==> src/rtl/cbfp_pkg.sv <==
// rtl/cbfp_pkg.sv - shared state, tag types and default sizes for the CBFP shift-register sequencer
package cbfp_pkg;

  localparam int ARRAY_SIZE_DEF = 16;
  localparam int BUF_DEPTH_DEF  = 64;
  localparam int BLOCKS_DEF     = 8;
  localparam int EXP_W_DEF      = 5;
  localparam int BEAT_W         = $clog2(BUF_DEPTH_DEF / ARRAY_SIZE_DEF);
  localparam int BLK_W          = $clog2(BLOCKS_DEF);

  typedef enum logic [1:0] {
    IDLE,
    FILL,
    STREAM,
    FLUSH
  } sr_state_e;

  typedef struct packed {
    logic              valid;
    logic [BEAT_W-1:0] beat;
    logic [BLK_W-1:0]  blk;
    logic              last;
  } sr_tag_t;

endpackage

==> src/rtl/cbfp_exp_tracker.sv <==
// rtl/cbfp_exp_tracker.sv - running-minimum exponent per block, latched on the block's final beat
module cbfp_exp_tracker
  import cbfp_pkg::*;
#(
  parameter int EXP_W = EXP_W_DEF
) (
  input  logic             clk,
  input  logic             rst,
  input  logic             accept,
  input  logic             first_beat,
  input  logic             final_beat,
  input  logic [EXP_W-1:0] exp_in,
  output logic [EXP_W-1:0] blk_exp
);

  logic [EXP_W-1:0] acc;
  logic [EXP_W-1:0] run_min;

  // Beat 0 restarts the minimum so the previous block never leaks in
  always_comb begin
    run_min = exp_in;
    if (!first_beat && (acc < exp_in)) run_min = acc;
  end

  always_ff @(posedge clk or posedge rst) begin
    if (rst) begin
      acc     <= '0;
      blk_exp <= '0;
    end else if (accept) begin
      acc <= run_min;
      if (final_beat) blk_exp <= run_min;
    end
  end

endmodule

==> src/rtl/cbfp_sr_ctrl.sv <==
// rtl/cbfp_sr_ctrl.sv - shift-register output buffer sequencer; CBFP_SR_CTRL_EXP_EN enables the block exponent tracker
module cbfp_sr_ctrl
  import cbfp_pkg::*;
#(
  parameter  int ARRAY_SIZE       = ARRAY_SIZE_DEF,
  parameter  int BUF_DEPTH        = BUF_DEPTH_DEF,
  parameter  int BLOCKS_PER_FRAME = BLOCKS_DEF,
  parameter  int EXP_W            = EXP_W_DEF,
  localparam int BPB              = BUF_DEPTH / ARRAY_SIZE,
  localparam int BW               = $clog2(BPB),
  localparam int KW               = $clog2(BLOCKS_PER_FRAME)
) (
  input  logic             clk,
  input  logic             rst,
  input  logic             valid_in,
  input  logic [EXP_W-1:0] exp_in,
  output logic             in_ready,
  output logic             shift_en,
  output logic             out_valid,
  output logic [BW-1:0]    out_beat,
  output logic [KW-1:0]    out_blk,
  output logic             out_last,
  output logic [EXP_W-1:0] blk_exp,
  output logic             frame_done,
  output logic             ovf_err
);

  localparam logic [BW-1:0] BEAT_LAST = BW'(BPB - 1);
  localparam logic [KW-1:0] BLK_LAST  = KW'(BLOCKS_PER_FRAME - 1);

  sr_state_e     state, state_nx;
  logic [BW-1:0] in_beat;
  logic [KW-1:0] in_blk;
  logic [1:0]    flush_cnt;
  sr_tag_t       tag [4];
  logic          tap_new;
  logic          accept, beat_last, blk_last, flush_end;

  assign accept    = valid_in & in_ready;
  assign beat_last = (in_beat == BEAT_LAST);
  assign blk_last  = (in_blk == BLK_LAST);
  assign flush_end = (state == FLUSH) && (flush_cnt == 2'd2);
  assign shift_en  = accept | (state == FLUSH);

  always_ff @(posedge clk or posedge rst) begin
    if (rst) state <= IDLE;
    else     state <= state_nx;
  end

  always_comb begin
    state_nx = state;
    case (state)
      IDLE:    if (accept) state_nx = FILL;
      FILL:    if (accept && beat_last) state_nx = STREAM;
      STREAM:  if (accept && beat_last && blk_last) state_nx = FLUSH;
      FLUSH:   if (flush_end) state_nx = IDLE;
      default: state_nx = IDLE;
    endcase
  end

  always_ff @(posedge clk or posedge rst) begin
    if (rst) begin
      in_ready   <= 1'b0;
      in_beat    <= '0;
      in_blk     <= '0;
      flush_cnt  <= 2'd0;
      ovf_err    <= 1'b0;
      frame_done <= 1'b0;
      tap_new    <= 1'b0;
      for (int i = 0; i < 4; i++) tag[i] <= '0;
    end else begin
      in_ready   <= (state_nx != FLUSH);
      ovf_err    <= ovf_err | (valid_in & ~in_ready);
      frame_done <= flush_end;
      // Tap data is reported once, on the cycle right after the shift that delivered it
      tap_new    <= shift_en;
      if (accept) begin
        in_beat <= in_beat + 1'b1;
        if (beat_last) in_blk <= blk_last ? '0 : in_blk + 1'b1;
      end
      if (state == FLUSH) flush_cnt <= flush_end ? 2'd0 : flush_cnt + 2'd1;
      if (shift_en) begin
        tag[0] <= '{valid: accept, beat: in_beat, blk: in_blk,
                    last: accept & beat_last & blk_last};
        for (int i = 1; i < 4; i++) tag[i] <= tag[i-1];
      end
    end
  end

  assign out_valid = tag[3].valid & tap_new;
  assign out_beat  = tag[3].beat;
  assign out_blk   = tag[3].blk;
  assign out_last  = tag[3].last;

`ifdef CBFP_SR_CTRL_EXP_EN
  cbfp_exp_tracker #(.EXP_W(EXP_W)) u_exp_tracker (
    .clk       (clk),
    .rst       (rst),
    .accept    (accept),
    .first_beat(in_beat == '0),
    .final_beat(beat_last),
    .exp_in    (exp_in),
    .blk_exp   (blk_exp)
  );
`else
  logic unused_exp;
  assign unused_exp = ^exp_in;
  assign blk_exp    = '0;
`endif

endmodule
==> config.mk <==
export PLATFORM = asap7
export DESIGN_NAME = cbfp_sr_ctrl
export DESIGN_NICKNAME = d
export VERILOG_FILES = /design/src/rtl/cbfp_pkg.sv /design/src/rtl/cbfp_exp_tracker.sv /design/src/rtl/cbfp_sr_ctrl.sv
export SDC_FILE = /design/constraint.sdc
export NUM_CORES = 1
export LEC_CHECK = 0
export CORE_MARGIN = 1
export CORE_UTILIZATION = 50
export CORNER = WC
export CTS_CLUSTER_DIAMETER = 40
export DETAILED_ROUTE_END_ITERATION = 7
export DONT_BUFFER_PORTS = 1
export HOLD_SLACK_MARGIN = 3.0
export PLACE_DENSITY = 0.69
export SLEW_MARGIN = 20
export SYNTH_ARGS = -nofsm -noshare
export SYNTH_HDL_FRONTEND = slang
export SYNTH_HIERARCHICAL = 1
export SYNTH_MINIMUM_KEEP_SIZE = 0
export SYNTH_SLANG_ARGS = --single-unit
==> constraint.sdc <==
# times in ps, capacitances in fF
create_clock -name clk -period 350 [get_ports clk]
set_clock_uncertainty 10 [all_clocks]
set_input_delay 87.5 -clock clk [delete_from_list [all_inputs] [get_ports clk]]
set_output_delay 87.5 -clock clk [all_outputs]
set_load 3 [all_outputs]
==> metrics.txt, run 1 <==
run status finished with violations; failing checks negative setup slack; # nets final 226; CTS Buffer Depth 2; Arrival @ worst endpoint 309 ps; dpl hpwl 260 um; critical path class flop to primary output; crit start category flop; count leader, synth DFFASRHQNx1; final std cells w/o fill 271; final hold slack 19.1 ps; synth top area cells DFFASRHQNx1 (58%), AOI21x1 (10%), AND2x2 (6.9%); Cells after Synth 159; Worst-Margin Slew 163 ps; Hold Crit Class primary input to flop; Synth Warn # 32; CTS sink count 41; relative slew slack 49.0%; Root Driver BUFx2; DR DRC count 0; synthesis-stage register bit count 41; grt total ovfl 0; die footprint 86.5 sq um; pin count of the biggest net entering global routing 23; Hold Violations, Final 0; worst skew pair latency 79 ps; WL M2 125 um; Yosys top cell area share 58.3%; FFs w/ async S/R, synth 100%; Area after DPL 29.7 sq um; post-synth top area cell DFFASRHQNx1; Rows 26; H-tree levels 2; M4 Wirelength 27 um; crit share post-route 116%; via count 1,451; post-synth design cell area 26.6 sq um; Routed Antenna Nets 0; crit path setup slack, layout -56.2 ps; vias in the first global route 1,459; RSZ-0062 raised after global routing true; Setup violations, final 34; Routed wire per std cell 1.35 um; routed wire length 365 um; first-pass GRT wire length 633 um; sequential share of the synthesized area 58.3%; vias per inst 5.35; fill count 255; Required @ worst endpoint 253 ps; Slew Limit Fails 0; Multi-input gate area 8.62 sq um; clock slew at reported path FFs 54 ps; max-cap violations 0; Final Critical Period 406 ps; initial detailed-routing violation count 17; M3 wire len 199 um; gpl congestion 0.511; Setup crit end kind primary output; Area Growth Syn to Fin 20.4%; Post-synth top flop DFFASRHQNx1; Post-synth top cells DFFASRHQNx1 (41), AOI21x1 (23), AND2x2 (21); VDD IR-drop max 3310 uV; io pins 24; number of library cell types mapped by synthesis 24; GRT Overall Usage 5.65%; Die Y-Extent 9.30 um; IO Port Bufs 0; FF+latch area 15.5 sq um; Avg Cell Area, Syn 0.168 sq um; pwr/cell area 15,800 nW/um^2; Die Width 9.30 um; drt first pass iters 3; ANT cells 0; Setup WS pre-CTS -7.92 ps; CTS buffer count 5; Max FO, Critical Path 2; # placed instances 250; design area 32.1 sq um; Core Area 50.8 sq um; Leak 275 nW; clock tree from TritonCTS built; share of layout cells above drive strength 1 33.8%; initial core utilization 52.4%; fmax 2.46 GHz
## worst paths after layout
kind                               start         to  slack (ps)  cells after the start
worst max-delay path            in_ready   shift_en         -56                      5
worst min-delay path            valid_in    ovf_err          19                      2
worst max register to register  in_ready     tag[8]         -41                      9
worst min register to register   tag[26]    tag[26]          71                      1
max in group asynchronous            rst   in_ready         196                      3
min in group asynchronous            rst  in_blk[0]          19                      2
## logic make-up after synthesis
kind of cell | synth area share (%)
XOR/XNOR | 2.41
flip-flops | 58.3
buffers and inverters | 8.98
other | 0.328
AND/OR/NAND/NOR | 13.7
AO/OA/AOI/OAI | 16.2
## flip-flops by register name, indices dropped and copies added (netlist names)
name / flops
in_ready: 1
frame_done: 1
in_beat: 2
ovf_err: 1
out_last: 1
out_blk: 3
in_blk: 3
tap_new: 1
tag: 22
flush_cnt: 2
state: 2
out_beat: 2
## cell type report
| cell class | instances | area share [%] |
|---|---|---|
| Sequential cell | 41 | 48.5 |
| Tie cell | 46 | 6.27 |
| Tap cell | 52 | 4.73 |
| Multi-Input combinational cell | 82 | 26.9 |
| Inverter | 15 | 2.32 |
| Timing Repair Buffer | 27 | 8.50 |
| Clock buffer | 8 | 2.86 |
## worst max-delay path: stages, from the launching register on
cell         delay, ps
DFFASRHQNx1        106
INVx2               24
NAND2x2             19
OA21x2              40
INVx4               14
BUFx6f              27
## layer usage
metal  track usage, %  part of all wire (%)  up-vias
M7                  0                     0        -
M6                  0                     0        0
M5               1.91                   3.3        0
M4               2.30                   7.4       20
M3               12.0                    55       55
M2               11.4                    34      813
M1                  -                     -      563
## metrics by stage
step                util [%]  total power [mW]  setup TNS, ps
finish                  63.1             0.508          -1076
global route            63.1             0.527          -1349
CTS                     62.5             0.507           -867
detailed placement      58.6             0.418          -37.7
global placement        58.6             0.412          -9.56
floorplan                  -             0.402           -187
## layout by cell type, fill, tap and decap left out, drive strengths merged
| cell type | n |
|---|---|
| BUF | 35 |
| OR3 | 5 |
| AND3 | 1 |
| OA211 | 1 |
| AOI21 | 23 |
| NAND3 | 1 |
| OA21 | 8 |
| TIELO | 5 |
| AND2 | 21 |
| INV | 15 |
| OR4 | 2 |
| OAI21 | 4 |
| DFFASRHQN | 41 |
| XOR2 | 4 |
| OAI22 | 1 |
| NOR2 | 3 |
| TIEHI | 41 |
| NAND2 | 7 |
| AO21 | 1 |
## power by group
| group | leakage (nW) | internal (mW) | total, mW | switching (mW) |
|---|---|---|---|---|
| Sequential | 108 | 0.184 | 0.219 | 0.0347 |
| Combinational | 151 | 0.112 | 0.220 | 0.108 |
| Clock | 15.6 | 0.0358 | 0.0691 | 0.0333 |
## what timing repair did
item	in CTS	in global routing
endpoints found under the setup margin	29	33
gates cloned	1	0
hold buffers	2	0
setup buffers	6	4
hold endpoints to repair	20	0
resized for setup	11	1
Power figures use the tool's default switching activity.
==> inputs of run 2 (changes only) <==
--- a/config.mk
+++ b/config.mk
@@ -13,6 +13,8 @@
 export DONT_BUFFER_PORTS = 1
 export HOLD_SLACK_MARGIN = 3.0
 export PLACE_DENSITY = 0.69
+export RECOVER_POWER = 25
+export SETUP_SLACK_MARGIN = 2.0
 export SLEW_MARGIN = 20
 export SYNTH_ARGS = -nofsm -noshare
 export SYNTH_HDL_FRONTEND = slang
==> run 2 against run 1 <==
Compared with the run above: the run still ends with negative setup slack unresolved; sequential power rose by 3%; global-route usage did not move; non-clock buffer count rose by 3; cell area rose by 7.0%; worst setup slack improved by 2.4 ps; clock-buffer cell count did not move; power rose by 11%; via count rose by 3.9%; first-iteration DRC count rose by 24%; highest routed layer unchanged.
==> metrics.txt, run 2 (same netlist as run 1, synthesis figures left out) <==
run status finished with violations; failing checks negative setup slack; Int Power 370 uW (+11%); Hold Crit Class primary input to flop; routed wire length 389 um (+6.6%); CTS buffer count 5 (unchanged); fmax 2.48 GHz (+0.58%); worst skew pair latency 79 ps (about the same); clock slew at reported path FFs 54 ps (about the same); gpl congestion 0.511 (unchanged); GRT Overall Usage 5.65% (unchanged); IO Port Bufs 0 (unchanged); Slew Limit Fails 0 (unchanged); drt first pass iters 2 (-1); Core Area 50.8 sq um (unchanged); Hold Violations, Final 0 (unchanged); Setup violations, final 34 (unchanged); Setup crit end kind flop; Biggest register tag; ANT cells 0 (unchanged); max-cap violations 0 (unchanged); max FFs per register 22 (unchanged); Root Driver BUFx2; CTS Buffer Depth 2 (unchanged); VDD IR-drop max 3680 uV (+11%); final std cells w/o fill 274 (+1.1%); vias in the first global route 1,457 (-0.14%); via count 1,508 (+3.9%); Arrival @ worst endpoint 441 ps (+132 ps); initial detailed-routing violation count 21 (+4); H-tree levels 2 (unchanged); Die Y-Extent 9.30 um (unchanged); switching power 196 uW (+11%); Setup WS pre-CTS -7.92 ps (unchanged); total negative slack -1423 ps (-346 ps); DR DRC count 0 (unchanged); clock tree from TritonCTS built; crit path setup slack, layout -53.9 ps (+2.36 ps); Comb power frac 47.9% (+4.6 points); Rows 26 (unchanged); # placed instances 250 (unchanged); most frequent cells in the layout DFFASRHQNx1 (41), TIEHIx1 (41), AOI21x1 (23); die footprint 86.5 sq um (unchanged); vias per inst 5.50 (+2.8%); RSZ-0062 raised after global routing true; critical path class flop to flop; sequential fraction of design power 39.8% (-3.3 points); grt total ovfl 0 (unchanged); CTS sink count 41 (unchanged); final hold slack 19.5 ps (+0.475 ps); clock share of power 12.2% (-1.4 points); switch share 34.6% (-0.067 points); total design power 566 uW (+11%); crit share post-route 115% (-0.67 points); io pins 24 (unchanged); Area after DPL 29.7 sq um (unchanged); relative slew slack 13.9% (-35 points); pwr/cell area 16,500 nW/um^2 (+4.0%); # nets final 229 (+1.3%); pin count of the biggest net entering global routing 23 (unchanged); first-pass GRT wire length 633 um (unchanged); initial core utilization 52.4% (unchanged); Max FO, Critical Path 5 (+3); Routed Antenna Nets 0 (unchanged); Area Growth Syn to Fin 28.9%; Routed wire per std cell 1.42 um (+5.4%); Worst-Margin Slew 276 ps (+112 ps); share of layout cells above drive strength 1 36.9% (+3.1 points); dpl hpwl 260 um (unchanged); Die Width 9.30 um (unchanged); design area 34.3 sq um (+7.0%); Required @ worst endpoint 387 ps (+134 ps); Leak 325 nW (+18%); Util after Layout 67.6% (+4.4 points); crit start category flop; Final Critical Period 404 ps (-2.36 ps)
## run 2: cell count changes in the layout (fill, tap and decap cells not counted), sizes merged
| cell | previous run | this run |
|---|---|---|
| BUF | 35 | 38 |
## run 2: critical path: stages, from the launching register on
cell	delay [ps]
DFFASRHQNx1	104
INVx2	24
NAND2x2	18
OA21x2	40
INVx4	14
BUFx3	27
BUFx6f	28
BUFx12f	29
BUFx3	28
AND2x2	30
AOI21x1	17
## run 2: cell type report
cell class                      instances  area [sq um]
Clock buffer                            8         0.919
Fill cell                             250          16.5
Inverter                               15         0.729
Multi-Input combinational cell         82          9.90
Sequential cell                        41          15.5
Tap cell                               52          1.52
Tie cell                               46          2.01
Timing Repair Buffer                   30          3.72
## run 2: final timing paths
kind	from	to	slack [ps]	depth (start not counted)
setup / recovery	in_ready	tag[16]	-54	10
hold / removal	valid_in	ovf_err	20	2
setup reg to reg	in_ready	tag[16]	-54	10
hold reg to reg	tag[26]	tag[26]	71	1
max in group asynchronous	rst	frame_done	122	3
min in group asynchronous	rst	in_blk[0]	60	2
## run 2: power groups by stage
| stage | logic, mW | clock network (mW) | registers [mW] |
|---|---|---|---|
| floorplan | 0.181 | 0 | 0.221 |
| global placement | 0.190 | 0 | 0.222 |
| detailed placement | 0.194 | 0 | 0.224 |
| CTS | 0.218 | 0.0701 | 0.219 |
| global route | 0.283 | 0.0730 | 0.229 |
| finish | 0.271 | 0.0693 | 0.225 |
## run 2: repair_timing
action	in CTS	in global routing
cloned	1	1
setup buffers	6	6
endpoints found under the hold margin	20	0
gates resized for setup	13	36
hold buffers	2	0
endpoints found under the setup margin	30	34
## run 2: per-layer routing
metal	up-vias	global-route usage, %	wire (um)
M1	569	-	-
M2	853	11.3	129
M3	68	12.0	214
M4	18	2.30	32
M5	0	1.91	12
M6	0	0	0
M7	-	0	0
==> inputs of run 3 (changes only) <==
--- a/config.mk
+++ b/config.mk
@@ -12,7 +12,7 @@
 export DETAILED_ROUTE_END_ITERATION = 7
 export DONT_BUFFER_PORTS = 1
 export HOLD_SLACK_MARGIN = 3.0
-export PLACE_DENSITY = 0.69
+export PLACE_DENSITY = 0.67
 export RECOVER_POWER = 25
 export SETUP_SLACK_MARGIN = 2.0
 export SLEW_MARGIN = 20
==> constraint.sdc (replaced) <==
# times in ps, capacitances in fF
create_clock -name clk -period 470 [get_ports clk]
set_clock_uncertainty 10 [all_clocks]
set_input_delay 117.5 -clock clk [delete_from_list [all_inputs] [get_ports clk]]
set_output_delay 117.5 -clock clk [all_outputs]
set_load 3 [all_outputs]
==> run 3 against run 2 <==
Compared with the run above: cell area fell by 14%; sequential power is 27% lower; cell count down 9.1%; largest power group is now registers; the run ends with max-slew violations unresolved; die area is the same; global-route usage decreased by 0.37 points.
==> metrics.txt, run 3 (same netlist as run 1, synthesis figures left out) <==
run status finished with violations; failing checks max-slew violations; share of layout cells above drive strength 1 25.9% (-11 points); relative slew slack -5.69% (-20 points); M3 wire len 181 um (-15%); M4 Wirelength 21 um (-34%); RSZ-0062 raised after global routing false; max FFs per register 22 (unchanged); clock slew at reported path FFs 55 ps (+2 ps); crit path setup slack, layout 20.2 ps (+74.0 ps); switch share 35.9% (+1.2 points); die footprint 86.5 sq um (unchanged); CTS buffer count 5 (unchanged); r2r setup slk 71 ps (+125 ps); routed wire length 339 um (-13%); Die Y-Extent 9.30 um (unchanged); Arrival @ worst endpoint 322 ps (-118 ps); Comb power frac 38.0% (-9.9 points); first-pass GRT wire length 586 um (-7.4%); Area Growth Syn to Fin 11.5%; Worst-Margin Slew 338 ps (+62.6 ps); critical path class flop to primary output; vias per inst 5.40 (-1.9%); GRT Overall Usage 5.28% (-0.37 points); Root Driver BUFx2; initial detailed-routing violation count 14 (-33%); Final Critical Period 450 ps; final hold slack 24.0 ps (+4.48 ps); pwr/cell area 11,600 nW/um^2 (-30%); drt first pass iters 2 (unchanged); Hold Crit Class primary input to flop; CTS sink count 41 (unchanged); IO Port Bufs 0 (unchanged); sequential fraction of design power 47.8% (+8.0 points); CTS Buffer Depth 2 (unchanged); r2r startpoint in_ready; most frequent cells in the layout DFFASRHQNx1 (41), TIEHIx1 (41), AOI21x1 (23); crit share post-route 95.7%; Setup crit end kind primary output; max-cap violations 0 (unchanged); worst skew pair latency 78 ps (about the same); grt total ovfl 0 (unchanged); Routed Antenna Nets 0 (unchanged); Leak 233 nW (-28%); pin count of the biggest net entering global routing 27 (+17%); worst hold start valid_in; worst hold endpoint ovf_err; Routed wire per std cell 1.36 um (-4.1%); DR DRC count 0 (unchanged); WL M2 125 um (-3.1%); # nets final 204 (-11%); Slew Limit Fails 27 (+27); io pins 24 (unchanged); gpl congestion 0.516 (+1.1%); Hold Violations, Final 0 (unchanged); Rows 26 (unchanged); dpl hpwl 252 um (-3.0%); reg2reg end tag[12]; fmax 2.22 GHz; worst hold stages 1 (-1); clock tree from TritonCTS built; switching power 123 uW (-37%); crit start category flop; Int Power 220 uW (-40%); Die Width 9.30 um (unchanged); total negative slack 0 ps (+1423 ps); VDD IR-drop max 2230 uV (-39%); vias in the first global route 1,281 (-12%); ANT cells 0 (unchanged); H-tree levels 2 (unchanged); r2r worst-path depth 7 (-3); Required @ worst endpoint 343 ps (-44 ps); Setup WS pre-CTS 51.9 ps (+59.8 ps); Core Area 50.8 sq um (unchanged); Max FO, Critical Path 11 (+6); clock share of power 14.2% (+2.0 points); Biggest register tag; via count 1,344 (-11%); total design power 344 uW (-39%); initial core utilization 52.4% (unchanged); Setup violations, final 0 (-100%)
[run 3: cell count changes in the layout (fill, tap and decap cells not counted), sizes merged]
cell and change:
BUF -25
[run 3: cell type report]
class | count | area [sq um]
sequential | 41 | 15.5
fill | 273 | 21.1
tie | 46 | 2.01
inverter | 15 | 0.714
clock buffer | 8 | 0.846
timing repair buffer | 5 | 0.452
multi-input combinational | 82 | 8.62
tap | 52 | 1.52
[run 3: worst max-delay path, stage by stage, from the launching register on]
cell,delay (ps)
DFFASRHQNx1,109
INVx2,36
NAND2x2,26
OA21x2,36
INVx3,33
[run 3: stage by stage]
stage | utilization, % | cells | instance area (sq um)
floorplan | - | 203 | 28.6
global placement | 56.7 | 240 | 28.8
detailed placement | 56.7 | 240 | 28.8
CTS | 58.5 | 249 | 29.7
global route | 58.5 | 249 | 29.7
finish | 58.5 | 249 | 29.7
[run 3: timing repair]
action,4_1_cts,5_1_grt
gates resized for setup,0,1
pin swaps,0,0
setup buffers,1,0
endpoints found under the setup margin,1,1
hold buffers,0,0
[run 3: per-layer routing]
metal / GRT usage [%] / vias to the layer above / share of wire (%)
M7: 0 / - / 0
M6: 0 / 0 / 0
M5: 1.52 / 0 / 3.2
M4: 2.44 / 15 / 6.2
M3: 11.1 / 55 / 53
M2: 10.7 / 755 / 37
M1: - / 519 / -
[run 3: worst max path at each step]
| stage | slack [ps] | endpoint | cells after the start | from |
|---|---|---|---|---|
| 6_report | 20 | shift_en | 4 | in_ready |
| 5_1_grt | 4 | shift_en | 4 | in_ready |
| 4_1_cts | 9 | shift_en | 4 | in_ready |
| 3_5_place_dp | 52 | tag[25] | 7 | in_ready |
| 3_3_place_gp | 56 | tag[25] | 7 | in_ready |
| 2_1_floorplan | 71 | shift_en | 5 | in_ready |
[run 3: power groups by stage]
stage                     Clock [mW]  Sequential, mW  Combinational (mW)
after floorplan                    0           0.165               0.133
after global placement             0           0.167               0.127
after detailed placement           0           0.169               0.130
after CTS                     0.0495           0.165               0.132
after global routing          0.0523           0.167               0.138
final                         0.0487           0.164               0.131
